--- config.mk ---
export PLATFORM = ihp-sg13g2
export DESIGN_NAME = wb_check_pipe
export DESIGN_NICKNAME = d
export VERILOG_FILES = /design/src/rtl/wb_check_pipe.sv
export SDC_FILE = /design/constraint.sdc
export NUM_CORES = 1
export LEC_CHECK = 0
export BUFFER_PORTS_ARGS = -buffer_cell sg13g2_buf_2
export CAP_MARGIN = 10
export CORE_ASPECT_RATIO = 1.4
export CORE_MARGIN = 35
export CORE_UTILIZATION = 55
export DETAILED_ROUTE_END_ITERATION = 12
export PLACE_DENSITY_LB_ADDON = 0.15
export SYNTH_ARGS = -nofsm -noshare
export SYNTH_HDL_FRONTEND = slang
export SYNTH_SLANG_ARGS = --single-unit
--- constraint.sdc ---
create_clock -name clk -period 4.9 [get_ports clk]
set_clock_uncertainty 0.05 [all_clocks]
set_input_delay 1.225 -clock clk [delete_from_list [all_inputs] [get_ports clk]]
set_output_delay 1.225 -clock clk [all_outputs]
set_load 0.005 [all_outputs]
--- src/rtl/wb_check_pipe.sv ---
// rtl/wb_check_pipe.sv - fixed-latency writeback scoreboard for the pipelined ARMS core
// Optional macro WBCHK_ONEHOT_EN adds a one-hot legality check on observed dselect.
module wb_check_pipe #(
    parameter int DATA_W     = 64,
    parameter int ADDR_W     = 64,
    parameter int NREGS      = 32,
    parameter int PIPE_DEPTH = 4,
    parameter int ERR_W      = 16
) (
    input  logic              clk,
    input  logic              reset,
    input  logic              exp_valid,
    input  logic [ADDR_W-1:0] exp_pc,
    input  logic [NREGS-1:0]  exp_sel,
    input  logic              exp_sel_dc,
    input  logic [DATA_W-1:0] exp_data,
    input  logic              exp_data_dc,
    input  logic [ADDR_W-1:0] iaddrbus,
    input  logic [NREGS-1:0]  dselect,
    input  logic [DATA_W-1:0] dbus,
    output logic              err_pc,
    output logic              err_sel,
    output logic              err_data,
    output logic [15:0]       err_idx,
    output logic [ERR_W-1:0]  err_count,
    output logic [ERR_W-1:0]  chk_count,
    output logic              pass
);

    typedef struct packed {
        logic              valid;
        logic [NREGS-1:0]  sel;
        logic              sel_dc;
        logic [DATA_W-1:0] data;
        logic              data_dc;
        logic [15:0]       tag;
    } stage_t;

    typedef enum logic [1:0] {
        ST_IDLE,
        ST_RUN,
        ST_FAIL
    } state_t;

    stage_t      pipe [PIPE_DEPTH];
    stage_t      ret;
    logic [15:0] issue_cnt;
    logic        pc_bad;
    logic        sel_bad;
    logic        data_bad;
    logic        any_bad;
    logic        sel_ok;
    state_t      state;
    state_t      state_next;

    assign ret = pipe[PIPE_DEPTH-1];

`ifdef WBCHK_ONEHOT_EN
    // Zero and multi-bit selects are both illegal writebacks, whatever the record says.
    logic sel_onehot;
    assign sel_onehot = (dselect != '0) && ((dselect & (dselect - NREGS'(1))) == '0);
    assign sel_ok     = (dselect == ret.sel) && sel_onehot;
`else
    assign sel_ok     = (dselect == ret.sel);
`endif

    always_comb begin
        pc_bad   = exp_valid && (iaddrbus != exp_pc);
        sel_bad  = ret.valid && !ret.sel_dc && !sel_ok;
        data_bad = ret.valid && !ret.data_dc && (dbus != ret.data);
        any_bad  = pc_bad || sel_bad || data_bad;
    end

    always_ff @(posedge clk) begin
        if (!reset) begin
            for (int i = 0; i < PIPE_DEPTH; i++) begin
                pipe[i] <= '0;
            end
            issue_cnt <= '0;
            err_pc    <= 1'b0;
            err_sel   <= 1'b0;
            err_data  <= 1'b0;
            err_idx   <= '0;
            err_count <= '0;
            chk_count <= '0;
        end else begin
            pipe[0] <= {exp_valid, exp_sel, exp_sel_dc, exp_data, exp_data_dc, issue_cnt};
            for (int i = 1; i < PIPE_DEPTH; i++) begin
                pipe[i] <= pipe[i-1];
            end
            if (exp_valid) begin
                issue_cnt <= issue_cnt + 16'd1;
            end
            err_pc   <= pc_bad;
            err_sel  <= sel_bad;
            err_data <= data_bad;
            if (sel_bad || data_bad) begin
                err_idx <= ret.tag;
            end
            // One count per erroring cycle, regardless of how many flags fire.
            if (any_bad && (err_count != '1)) begin
                err_count <= err_count + ERR_W'(1);
            end
            if (ret.valid && (chk_count != '1)) begin
                chk_count <= chk_count + ERR_W'(1);
            end
        end
    end

    always_ff @(posedge clk) begin
        if (!reset) begin
            state <= ST_IDLE;
            pass  <= 1'b0;
        end else begin
            state <= state_next;
            pass  <= (state_next == ST_RUN);
        end
    end

    always_comb begin
        state_next = state;
        case (state)
            ST_IDLE: begin
                if (any_bad) begin
                    state_next = ST_FAIL;
                end else if (ret.valid) begin
                    state_next = ST_RUN;
                end
            end
            ST_RUN: begin
                if (any_bad) begin
                    state_next = ST_FAIL;
                end
            end
            ST_FAIL: state_next = ST_FAIL;
            default: state_next = ST_IDLE;
        endcase
    end

endmodule

# --- After elaboration in Yosys (flattened, before gate mapping) ---
# Memory sizes are Yosys's and may differ from the RTL's.
# Cells that the tools add are included.
classes:
  bitwise: 4
  mul: 0
  n_reduce_logical: 14
  n_eq_ne: 8
  muxes: 10
  shifts: 0
  addsub: 3
  n_div: 0
  n_lt_le_gt_ge: 0
op_table:
  columns: ["cell", "count"]
  rows:
  - ["$mux 115", 4]
  - ["$ne 64x64->1", 2]
  - ["$add 16x1->16 const B", 3]
  - ["$eq 32x32->1", 1]
  - ["$ne 16x16->1 const B", 2]
  - ["$logic_and 1x1->1", 7]
  - ["$mux 2", 3]
  - ["$pmux 2 s3", 1]
  - ["$eq 2x1->1 const B", 2]
  - ["$or 1x1->1", 4]
  - ["$logic_not 1->1", 3]
  - ["$logic_or 1x1->1", 3]
  - ["$eq 2x2->1 const B", 1]
  - ["$logic_not 2->1", 1]
  - ["$mux 1", 2]
word_totals:
  latchBits: 0
  out_inout_bits: 52
  elab_cells: 49
  memories: 1
  inputBits: 325
  register_bits: 70
  mem_bits_ro: 0
  mem_bits_rw: 460
mem_list:
  columns: ["memory", "depth", "word_bits", "rd", "rd_clocked_by_memory_dff", "wr", "line_no", "source"]
  rows:
  - ["pipe", 4, 115, 4, 0, 4, "45", "stage_t pipe [PIPE_DEPTH];"]

# --- Longest topological paths before layout ---
# Gate-level depths: netlist of run 1.
depth:
  depth_word: 8
  ltp_mapped: 9
  mapped_depth_nobuf: 7

# --- Least setup slack after synthesis of run 1 ---
# OpenSTA, ideal clock, no wires.
synth_path:
  kind: "in2reg"
  from: "in dbus[0]"
  to: "reg err_count[14]"
  path_stages: 9
  arrival_ns: 2.338
  required_time_ns: 4.715
  setup_ns: 0.135
  setup_slack_ns: 2.377
  cell_sequence: "xnor2_1 -> nand4_1 -> nor4_2 -> nand4_1 -> a221oi_1 -> buf_4 -> buf_8 -> nor3_2 -> nor4_2"
synth_via:
  elab_chain_cells: 4
synth_lines:
  columns: ["element", "line_no", "source"]
  rows:
  - ["start: declaration", "20", "input logic [DATA_W-1:0] dbus,"]
  - ["$ne 64x64->1", "70", "data_bad = ret.valid && !ret.data_dc && (dbus != ret.data);"]
  - ["$logic_and 1x1->1", "70", null]
  - ["$logic_or 1x1->1", "71", "any_bad = pc_bad || sel_bad || data_bad;"]
  - ["$logic_and 1x1->1", "101", "if (any_bad && (err_count != '1)) begin"]
  - ["end signal: assignment", "102", "err_count <= err_count + ERR_W'(1);"]
  - ["end: declaration", "25", "output logic [ERR_W-1:0] err_count,"]
# Every way passes these cells.
# A chain may end at the register's enable or synchronous reset.

# --- Final worst setup path of run 1 ---
layout_path:
  from: "in dbus[52]"
  to: "reg err_count[12]"
# The elaborated chain is that of the path after synthesis.

==> impl_metrics.json, run 1 <==
{
  "die_h_microns": 373,
  "reg2reg_depth": 9,
  "max_slew_margin_pct": 83.8,
  "nWellTaps": 0,
  "required_ps": 5030,
  "synthToLayoutAreaGrowth_pct": 32.5,
  "h-tree-depth": 4,
  "worstMarginPinSlew_ps": 405,
  "crit_buf_inv": 3,
  "timing.max_cap.violations": 0,
  "drv_fanout": 1,
  "p_per_area_nw_per_um2": 219,
  "wl_per_cell_microns": 25.2,
  "yosys_warnings": 1,
  "drtIter0Drc": 453,
  "clkTransAtPathRegs_ps": 20,
  "n_antenna_cell": 0,
  "clockRootBuffer": "buf_16",
  "seq_area_frac_synth_pct": 71.7,
  "synth_cells": 1530,
  "vias": 11700,
  "cts_tree": "done",
  "grt_pass1_vias": 12600,
  "clk_latency_ps": 320,
  "die_w_microns": 287,
  "start_util_pct": 55.9,
  "tns_ps": 0,
  "cts_setup_buffers": 0,
  "fill_cells": 2568,
  "hold_start": "pipe[0][119]",
  "gp_congestion": 0.630,
  "finalSetupViolations": 0,
  "r2r-end": "err_count[12]",
  "clockBufferDepth": 3,
  "drtAntennaViolNets": 0,
  "die_area_sq_um": 107000,
  "criticalPathCategory": "input pin to flop",
  "hp-class": "flop to flop",
  "clock-sinks": 529,
  "violations": "max-fanout violations",
  "grt_overflow_total": 0,
  "power.total_mw": 10.5,
  "hold_viol": 0,
  "routed_wl_microns": 64400,
  "coreArea_sq_um": 64600,
  "critPathSlowestCell": "a221oi_1",
  "holdPathStages": 1,
  "route.detailed.drc": 0,
  "num_io_pins": 377,
  "drive_above_1_share_pct": 19.2,
  "cp-start-kind": "input pin",
  "grt_max_degree": 17,
  "outcome": "complete, but fails checks",
  "antenna_found_initial": 0,
  "worstReg2RegStart": "pipe[0][414]",
  "drv_slew": 0,
  "crit_fanout": 8,
  "cts_resized": 0,
  "cts_buffers": 84,
  "ir_worst_vdd_uv": 3490,
  "routed_via_density": 4.59,
  "place_ws_ps": 1270,
  "critPathMaxStageDelay_ps": 390,
  "rsz0062_at_grt": "no",
  "min_to": "pipe[0][234]",
  "holdBufCountCts": 0,
  "synth_area_sq_um": 36200,
  "setup_ws_ps": 1670,
  "ys_ff_latch": 529,
  "r2r_setup_slack_ps": 2460,
  "syn-mean-instance-area_sq_um": 23.6,
  "path_cells": "buf_2 > xnor2_1 > nand4_1 > nor4_2 > nand4_1 > a221oi_1 > buf_1 > buf_1 > or3_1 > a21oi_1",
  "finalCritPeriodShare_pct": 65.9,
  "timing.fmax_mhz": 310,
  "grt_pass1_wl_microns": 93300,
  "dr.pass1.iters": 4,
  "port_buffers": 376,
  "cp_top_family": "simple AND/OR/NAND/NOR gates",
  "total_leakage_power_nw": 1410,
  "grt_use_total_pct": 7.79,
  "rows": 79,
  "arrival_ps": 3360,
  "fin_crit_ps": 3230,
  "nNetsFinal": 2868,
  "dp_hpwl_microns": 52200,
  "ys_types": 32,
  "crit_path_end_kind": "flop"
}
## per-layer routing
| layer | routed length (microns) | global-route usage [%] | vias to the layer above | share of wire (%) |
|---|---|---|---|---|
| Metal1 | - | - | 6847 | - |
| Metal2 | 32300 | 17.9 | 4784 | 50 |
| Metal3 | 31400 | 13.7 | 105 | 49 |
| Metal4 | 578 | 0 | 4 | 0.90 |
| Metal5 | 84 | 0 | - | 0.13 |
## worst register-to-register path, stage delays in order (launching register included)
cell and delay, ps:
dfrbpq_1 170, xnor2_1 140, nand4_1 300, nor4_2 280, nand4_1 340, a221oi_1 390, buf_1 230, buf_1 180
or3_1 140, a21oi_1 80
## final cells by class
cell class / instances / area [sq um] / area share [%]
inverter: 9 / 49.0 / 0.102
sequential: 529 / 25900 / 54.1
clock inverter: 1 / 5.44 / 0.0114
multi-input combinational: 918 / 9570 / 20.0
clock buffer: 98 / 4450 / 9.28
timing repair buffer: 472 / 4110 / 8.57
tie: 529 / 3840 / 8.01
## flip-flops by register name, indices dropped and copies added, names as in the netlist
register and cells:
pipe 460, chk_count 16, err_count 16, err_idx 16, issue_cnt 16, state 2
err_data 1, err_pc 1, err_sel 1
## power breakdown
group	switching, mW	internal [mW]
Clock	1.26	2.90
Sequential	0.0214	5.98
Combinational	0.164	0.153
Total	1.45	9.03
## cells in the final DEF (no fill, tap or decap), drive strengths merged, types with 2 or more instances in the layout
cell / synthesis / routed
a21oi: 33 / 33
and2: 464 / 464
and3: 6 / 6
and4: 3 / 3
buf: 73 / 570
dfrbpq: 529 / 529
inv: 9 / 10
mux2: 2 / 2
nand2: 38 / 38
nand2b: 19 / 19
nand3: 15 / 15
nand4: 53 / 53
nor2: 41 / 41
nor3: 8 / 8
nor4: 15 / 15
o21ai: 15 / 15
or3: 13 / 13
tiehi: 1 / 529
xnor2: 171 / 171
xor2: 19 / 19
## cell families (layout without fill, tap and decap cells)
| family | count (synthesis) | count (layout) | share of synthesized area (%) |
|---|---|---|---|
| xor gates and xnor gates | 190 | 190 | 7.63 |
| and+or+nand+nor | 677 | 677 | 17.5 |
| DFF | 529 | 529 | 71.7 |
| muxes | 2 | 2 | 0.100 |
| AOI/OAI and AO/OA | 49 | 49 | 1.26 |
| buffers and inverters | 82 | 580 | 1.86 |
| other | 1 | 529 | 0.0201 |
## Yosys cell counts
cell type	number	area share, %
dfrbpq_1	529	72
and2_1	464	12
xnor2_1	171	6.9
buf_1	65	1.3
nand4_1	53	1.6
nor2_1	40	0.80
nand2_1	37	0.74
a21oi_1	32	0.80
nand2b_1	19	0.48
xor2_1	19	0.76
nand3_1	15	0.38
o21ai_1	15	0.38
or3_1	13	0.46
inv_1	9	0.14
nor4_1	8	0.24
nor4_2	7	0.42
buf_8	5	0.33
nor3_1	5	0.13
and3_2	4	0.14
and4_1	3	0.12
nor3_2	3	0.14
and3_1	2	0.070
buf_2	2	0.050
mux2_1	2	0.10
a21oi_2	1	0.040
a221oi_1	1	0.040
buf_4	1	0.040
nand2_2	1	0.030
nor2_2	1	0.030
nor2b_2	1	0.035
or2_1	1	0.025
tiehi	1	0.020
## through the flow
stage | hold slack [ps] | util (%) | cells | area (sq um)
6_report | 204 | 74.1 | 2556 | 47900
3_5_place_dp | 201 | 67.3 | 2457 | 43500
3_3_place_gp | 200 | 67.3 | 2457 | 43500
4_1_cts | 194 | 74.1 | 2556 | 47900
2_1_floorplan | 199 | - | 2058 | 40000
5_1_grt | 202 | 74.1 | 2556 | 47900
## worst max-delay path by stage
stage / cells past startpoint / start / endpoint / slack [ps]
finish: 10 / dbus[52] / err_count[12] / 1670
global route: 10 / dbus[50] / err_count[12] / 1430
CTS: 10 / dbus[50] / err_count[12] / 1620
detailed placement: 10 / dbus[50] / err_count[12] / 1270
global placement: 10 / dbus[50] / err_count[5] / 1360
floorplan: 9 / dbus[0] / err_count[14] / 2380
Power figures use the tool's default switching activity.
==> inputs of run 2 (changes only) <==
==> constraint.sdc (replaced) <==
create_clock -name clk -period 3.1 [get_ports clk]
set_clock_uncertainty 0.05 [all_clocks]
set_input_delay 0.775 -clock clk [delete_from_list [all_inputs] [get_ports clk]]
set_output_delay 0.775 -clock clk [all_outputs]
set_load 0.005 [all_outputs]
==> impl_metrics.json, run 2 (synthesized netlist as in run 1, its figures left out) <==
{
  "p_sw_mw": 2.30,
  "r2r_setup_slack_ps": 820,
  "holdPathStages": 1,
  "nWellTaps": 0,
  "switching_share_pct": 13.9,
  "drv_slew": 0,
  "grt_max_degree": 17,
  "clk_latency_ps": 320,
  "start_util_pct": 55.9,
  "criticalPathCategory": "input pin to flop",
  "grt_pass1_wl_microns": 93600,
  "dp_hpwl_microns": 52400,
  "largest_reg_flops": 460,
  "grt_overflow_total": 0,
  "p_comb_share_pct": 3.0,
  "drive_above_1_share_pct": 19.3,
  "holdBufCountCts": 0,
  "die_h_microns": 373,
  "p_int_mw": 14.3,
  "gp_congestion": 0.631,
  "outcome": "complete, but fails checks",
  "routed_wl_microns": 64800,
  "vias": 11800,
  "dpl.cell_count": 2462,
  "mostFrequentLayoutCells": "dfrbpq_1, tiehi, and2_1, buf_2, xnor2_1",
  "critPathMaxStageDelay_ps": 360,
  "synthToLayoutAreaGrowth_pct": 32.7,
  "nNetsFinal": 2873,
  "finalNonFillerCells": 2561,
  "clockRootBuffer": "buf_16",
  "total_leakage_power_nw": 1390,
  "power.total_mw": 16.6,
  "crit_buf_inv": 3,
  "fin_crit_ps": 2590,
  "path_cells": "buf_2 > xnor2_1 > nand4_1 > nor4_2 > nand4_1 > a221oi_1 > buf_1 > buf_1 > or3_1 > a21oi_1",
  "required_ps": 3240,
  "cts_tree": "done",
  "drtAntennaViolNets": 0,
  "violations": "max-fanout violations",
  "hold_viol": 0,
  "cp-start-kind": "input pin",
  "crit_fanout": 8,
  "rsz0062_at_grt": "no",
  "drtIter0Drc": 437,
  "hp-class": "flop to flop",
  "rows": 79,
  "hold_start": "pipe[0][201]",
  "max_slew_margin_pct": 85.5,
  "routed_via_density": 4.59,
  "tns_ps": 0,
  "clkTransAtPathRegs_ps": 20,
  "route.detailed.drc": 0,
  "seq_power_share_pct": 57.2,
  "port_buffers": 376,
  "wl_per_cell_microns": 25.3,
  "finalSetupViolations": 0,
  "h-tree-depth": 4,
  "top_register": "pipe",
  "grt_pass1_vias": 12400,
  "worstMarginPinSlew_ps": 363,
  "grt_use_total_pct": 7.82,
  "antenna_found_initial": 0,
  "crit_path_end_kind": "flop",
  "clockBufferDepth": 3,
  "n_antenna_cell": 0,
  "arrival_ps": 2740,
  "cts_resized": 0,
  "finalCritPeriodShare_pct": 83.6,
  "r2r-end": "err_count[13]",
  "p_per_area_nw_per_um2": 345,
  "min_to": "pipe[0][316]",
  "die_area_sq_um": 107000,
  "cts_setup_buffers": 0,
  "drv_fanout": 1,
  "coreArea_sq_um": 64600,
  "cp_top_family": "simple AND/OR/NAND/NOR gates",
  "clock_power_share_pct": 39.8,
  "cts_buffers": 84,
  "reg2reg_depth": 9,
  "critPathSlowestCell": "nand4_1",
  "num_io_pins": 377,
  "timing.fmax_mhz": 386,
  "worstReg2RegStart": "pipe[0][414]",
  "clock-sinks": 529,
  "ir_worst_vdd_uv": 6160,
  "timing.max_cap.violations": 0,
  "dr.pass1.iters": 4,
  "die_w_microns": 287
}
## run 2: stage by stage
stage | util, % | hold slack, ps | setup WS (ps) | instance area [sq um]
2_1_floorplan | - | 199 | 1030 | 40000
5_1_grt | 74.2 | 203 | 315 | 48000
3_5_place_dp | 67.3 | 201 | 107 | 43500
3_3_place_gp | 67.3 | 199 | 127 | 43500
6_report | 74.2 | 204 | 509 | 48000
4_1_cts | 74.2 | 190 | 443 | 48000
## run 2: worst max-delay path by stage
stage          startpoint            end  cells after the start
2_1_floorplan     dbus[0]  err_count[14]                      9
3_3_place_gp     dbus[52]       state[0]                     10
3_5_place_dp     dbus[52]  err_count[13]                     10
4_1_cts          dbus[52]  err_count[13]                     10
5_1_grt          dbus[52]  err_count[13]                     10
6_report         dbus[52]  err_count[13]                     10
## run 2: layout make-up
cell class                 instances  area (sq um)
sequential                       529         25900
fill                            2635         16700
multi-input combinational        918          9570
clock buffer                      98          4450
timing repair buffer             477          4150
tie                              529          3840
inverter                           9          49.0
clock inverter                     1          5.44
## run 2: power by group through the flow
stage | Clock [mW] | Sequential [mW] | Combinational, mW
after CTS | 6.67 | 9.48 | 0.494
after detailed placement | 0 | 9.55 | 0.489
after global routing | 6.91 | 9.48 | 0.564
final | 6.59 | 9.48 | 0.503
after floorplan | 0 | 9.53 | 0.275
after global placement | 0 | 9.54 | 0.474
## run 2: per-layer routing
metal | global-route usage, % | vias up | wire length [microns]
Metal2 | 18.2 | 4809 | 32500
Metal1 | - | 6859 | -
Metal5 | 0 | - | 27
Metal4 | 0.0995 | 5 | 745
Metal3 | 13.4 | 91 | 31600
==> inputs of run 3 (changes only) <==
==> constraint.sdc (replaced) <==
create_clock -name clk -period 2.6 [get_ports clk]
set_clock_uncertainty 0.05 [all_clocks]
set_input_delay 0.65 -clock clk [delete_from_list [all_inputs] [get_ports clk]]
set_output_delay 0.65 -clock clk [all_outputs]
set_load 0.005 [all_outputs]
==> impl_metrics.json, run 3 (synthesized netlist as in run 1, its figures left out) <==
{
  "outcome": "complete, but fails checks",
  "violations": "max-fanout violations",
  "h-tree-depth": 4,
  "fin_crit_ps": 2140,
  "drv_fanout": 1,
  "grt_pass1_vias": 12400,
  "gp_congestion": 0.628,
  "largest_reg_flops": 460,
  "crit_path_end_kind": "flop",
  "drive_above_1_share_pct": 19.3,
  "dpl.cell_count": 2471,
  "holdBufCountCts": 0,
  "wl_per_cell_microns": 25.2,
  "synthToLayoutAreaGrowth_pct": 32.9,
  "clock-sinks": 529,
  "cts_setup_buffers": 0,
  "worstReg2RegStart": "pipe[0][397]",
  "die_h_microns": 373,
  "rsz0062_at_grt": "no",
  "p_per_area_nw_per_um2": 412,
  "clkTransAtPathRegs_ps": 20,
  "fill_cells": 2618,
  "cts_tree": "done",
  "routed_wl_microns": 64800,
  "cts_buffers": 84,
  "antenna_found_initial": 0,
  "hold_start": "pipe[0][306]",
  "vias": 11700,
  "timing.fmax_mhz": 468,
  "max_slew_margin_pct": 85.5,
  "finalNonFillerCells": 2570,
  "ir_worst_vdd_uv": 8100,
  "grt_max_degree": 17,
  "top_register": "pipe",
  "cts_resized": 0,
  "die_area_sq_um": 107000,
  "finalCritPeriodShare_pct": 82.1,
  "nNetsFinal": 2882,
  "grt_pass1_wl_microns": 93900,
  "dp_hpwl_microns": 52200,
  "arrival_ps": 2270,
  "critPathMaxStageDelay_ps": 200,
  "cp-start-kind": "input pin",
  "hp-class": "flop to flop",
  "tns_ps": 0,
  "drtIter0Drc": 442,
  "mostFrequentLayoutCells": "dfrbpq_1, tiehi, and2_1, buf_2, xnor2_1",
  "critPathSlowestCell": "nand4_1",
  "worstMarginPinSlew_ps": 362,
  "nWellTaps": 0,
  "crit_start": "dbus[8]",
  "finalInstanceArea_sq_um": 48000,
  "timing.max_cap.violations": 0,
  "clockRootBuffer": "buf_16",
  "n_antenna_cell": 0,
  "num_io_pins": 377,
  "finalSetupViolations": 0,
  "power.total_mw": 19.8,
  "clockBufferDepth": 3,
  "total_leakage_power_nw": 1390,
  "rows": 79,
  "crit_fanout": 8,
  "start_util_pct": 55.9,
  "path_cells": "buf_2 > xnor2_1 > nand4_1 > buf_1 > nor4_2 > nand4_1 > buf_1 > a221oi_1 > buf_2 > buf_4 > inv_1 > nor4_2",
  "dr.pass1.iters": 4,
  "criticalPathCategory": "input pin to flop",
  "grt_use_total_pct": 7.83,
  "clk_latency_ps": 330,
  "coreArea_sq_um": 64600,
  "grt_overflow_total": 0,
  "drv_slew": 0,
  "required_ps": 2730,
  "port_buffers": 376,
  "fin_util_pct": 74.3,
  "route.detailed.drc": 0,
  "drtAntennaViolNets": 0,
  "die_w_microns": 287,
  "routed_via_density": 4.54,
  "hold_viol": 0,
  "place_area_sq_um": 43600
}
[run 3: per-stage QoR]
stage	setup WS, ps	hold slack (ps)
2_1_floorplan	652	199
3_3_place_gp	217	200
3_5_place_dp	124	201
4_1_cts	487	169
5_1_grt	373	157
6_report	464	199
[run 3: worst paths after layout]
path | to | slack (ps) | cells past startpoint
max | state[0] | 460 | 12
min | pipe[0][421] | 200 | 1
max reg2reg | state[0] | 670 | 11
min reg2reg | pipe[0][421] | 200 | 1
[run 3: area by class of cell]
type / instances / area (sq um) / area share, %
clock buffer: 98 / 4450 / 9.25
clock inverter: 1 / 5.44 / 0.0113
inverter: 9 / 49.0 / 0.102
multi-input combinational: 918 / 9570 / 19.9
sequential: 529 / 25900 / 53.9
tie: 529 / 3840 / 7.99
timing repair buffer: 486 / 4220 / 8.79
[run 3: per-layer routing]
metal	routed length, microns	vias to the layer above	global-route usage [%]
Metal5	7	-	0
Metal4	369	2	0
Metal3	31200	93	13.5
Metal2	33300	4711	18.3
Metal1	-	6872	-
[run 3: power breakdown]
part           switching, mW  internal (mW)
sequential            0.0382           11.3
clock                   2.42           5.46
combinational          0.309          0.291
total                   2.76           17.0
[run 3: worst max-delay path: cells and delay by family]
kind | cells | cell delay (ps)
buffers and inverters | 6 | 690
AND/OR/NAND/NOR | 4 | 630
AO/OA/AOI/OAI | 1 | 200
XOR/XNOR | 1 | 90
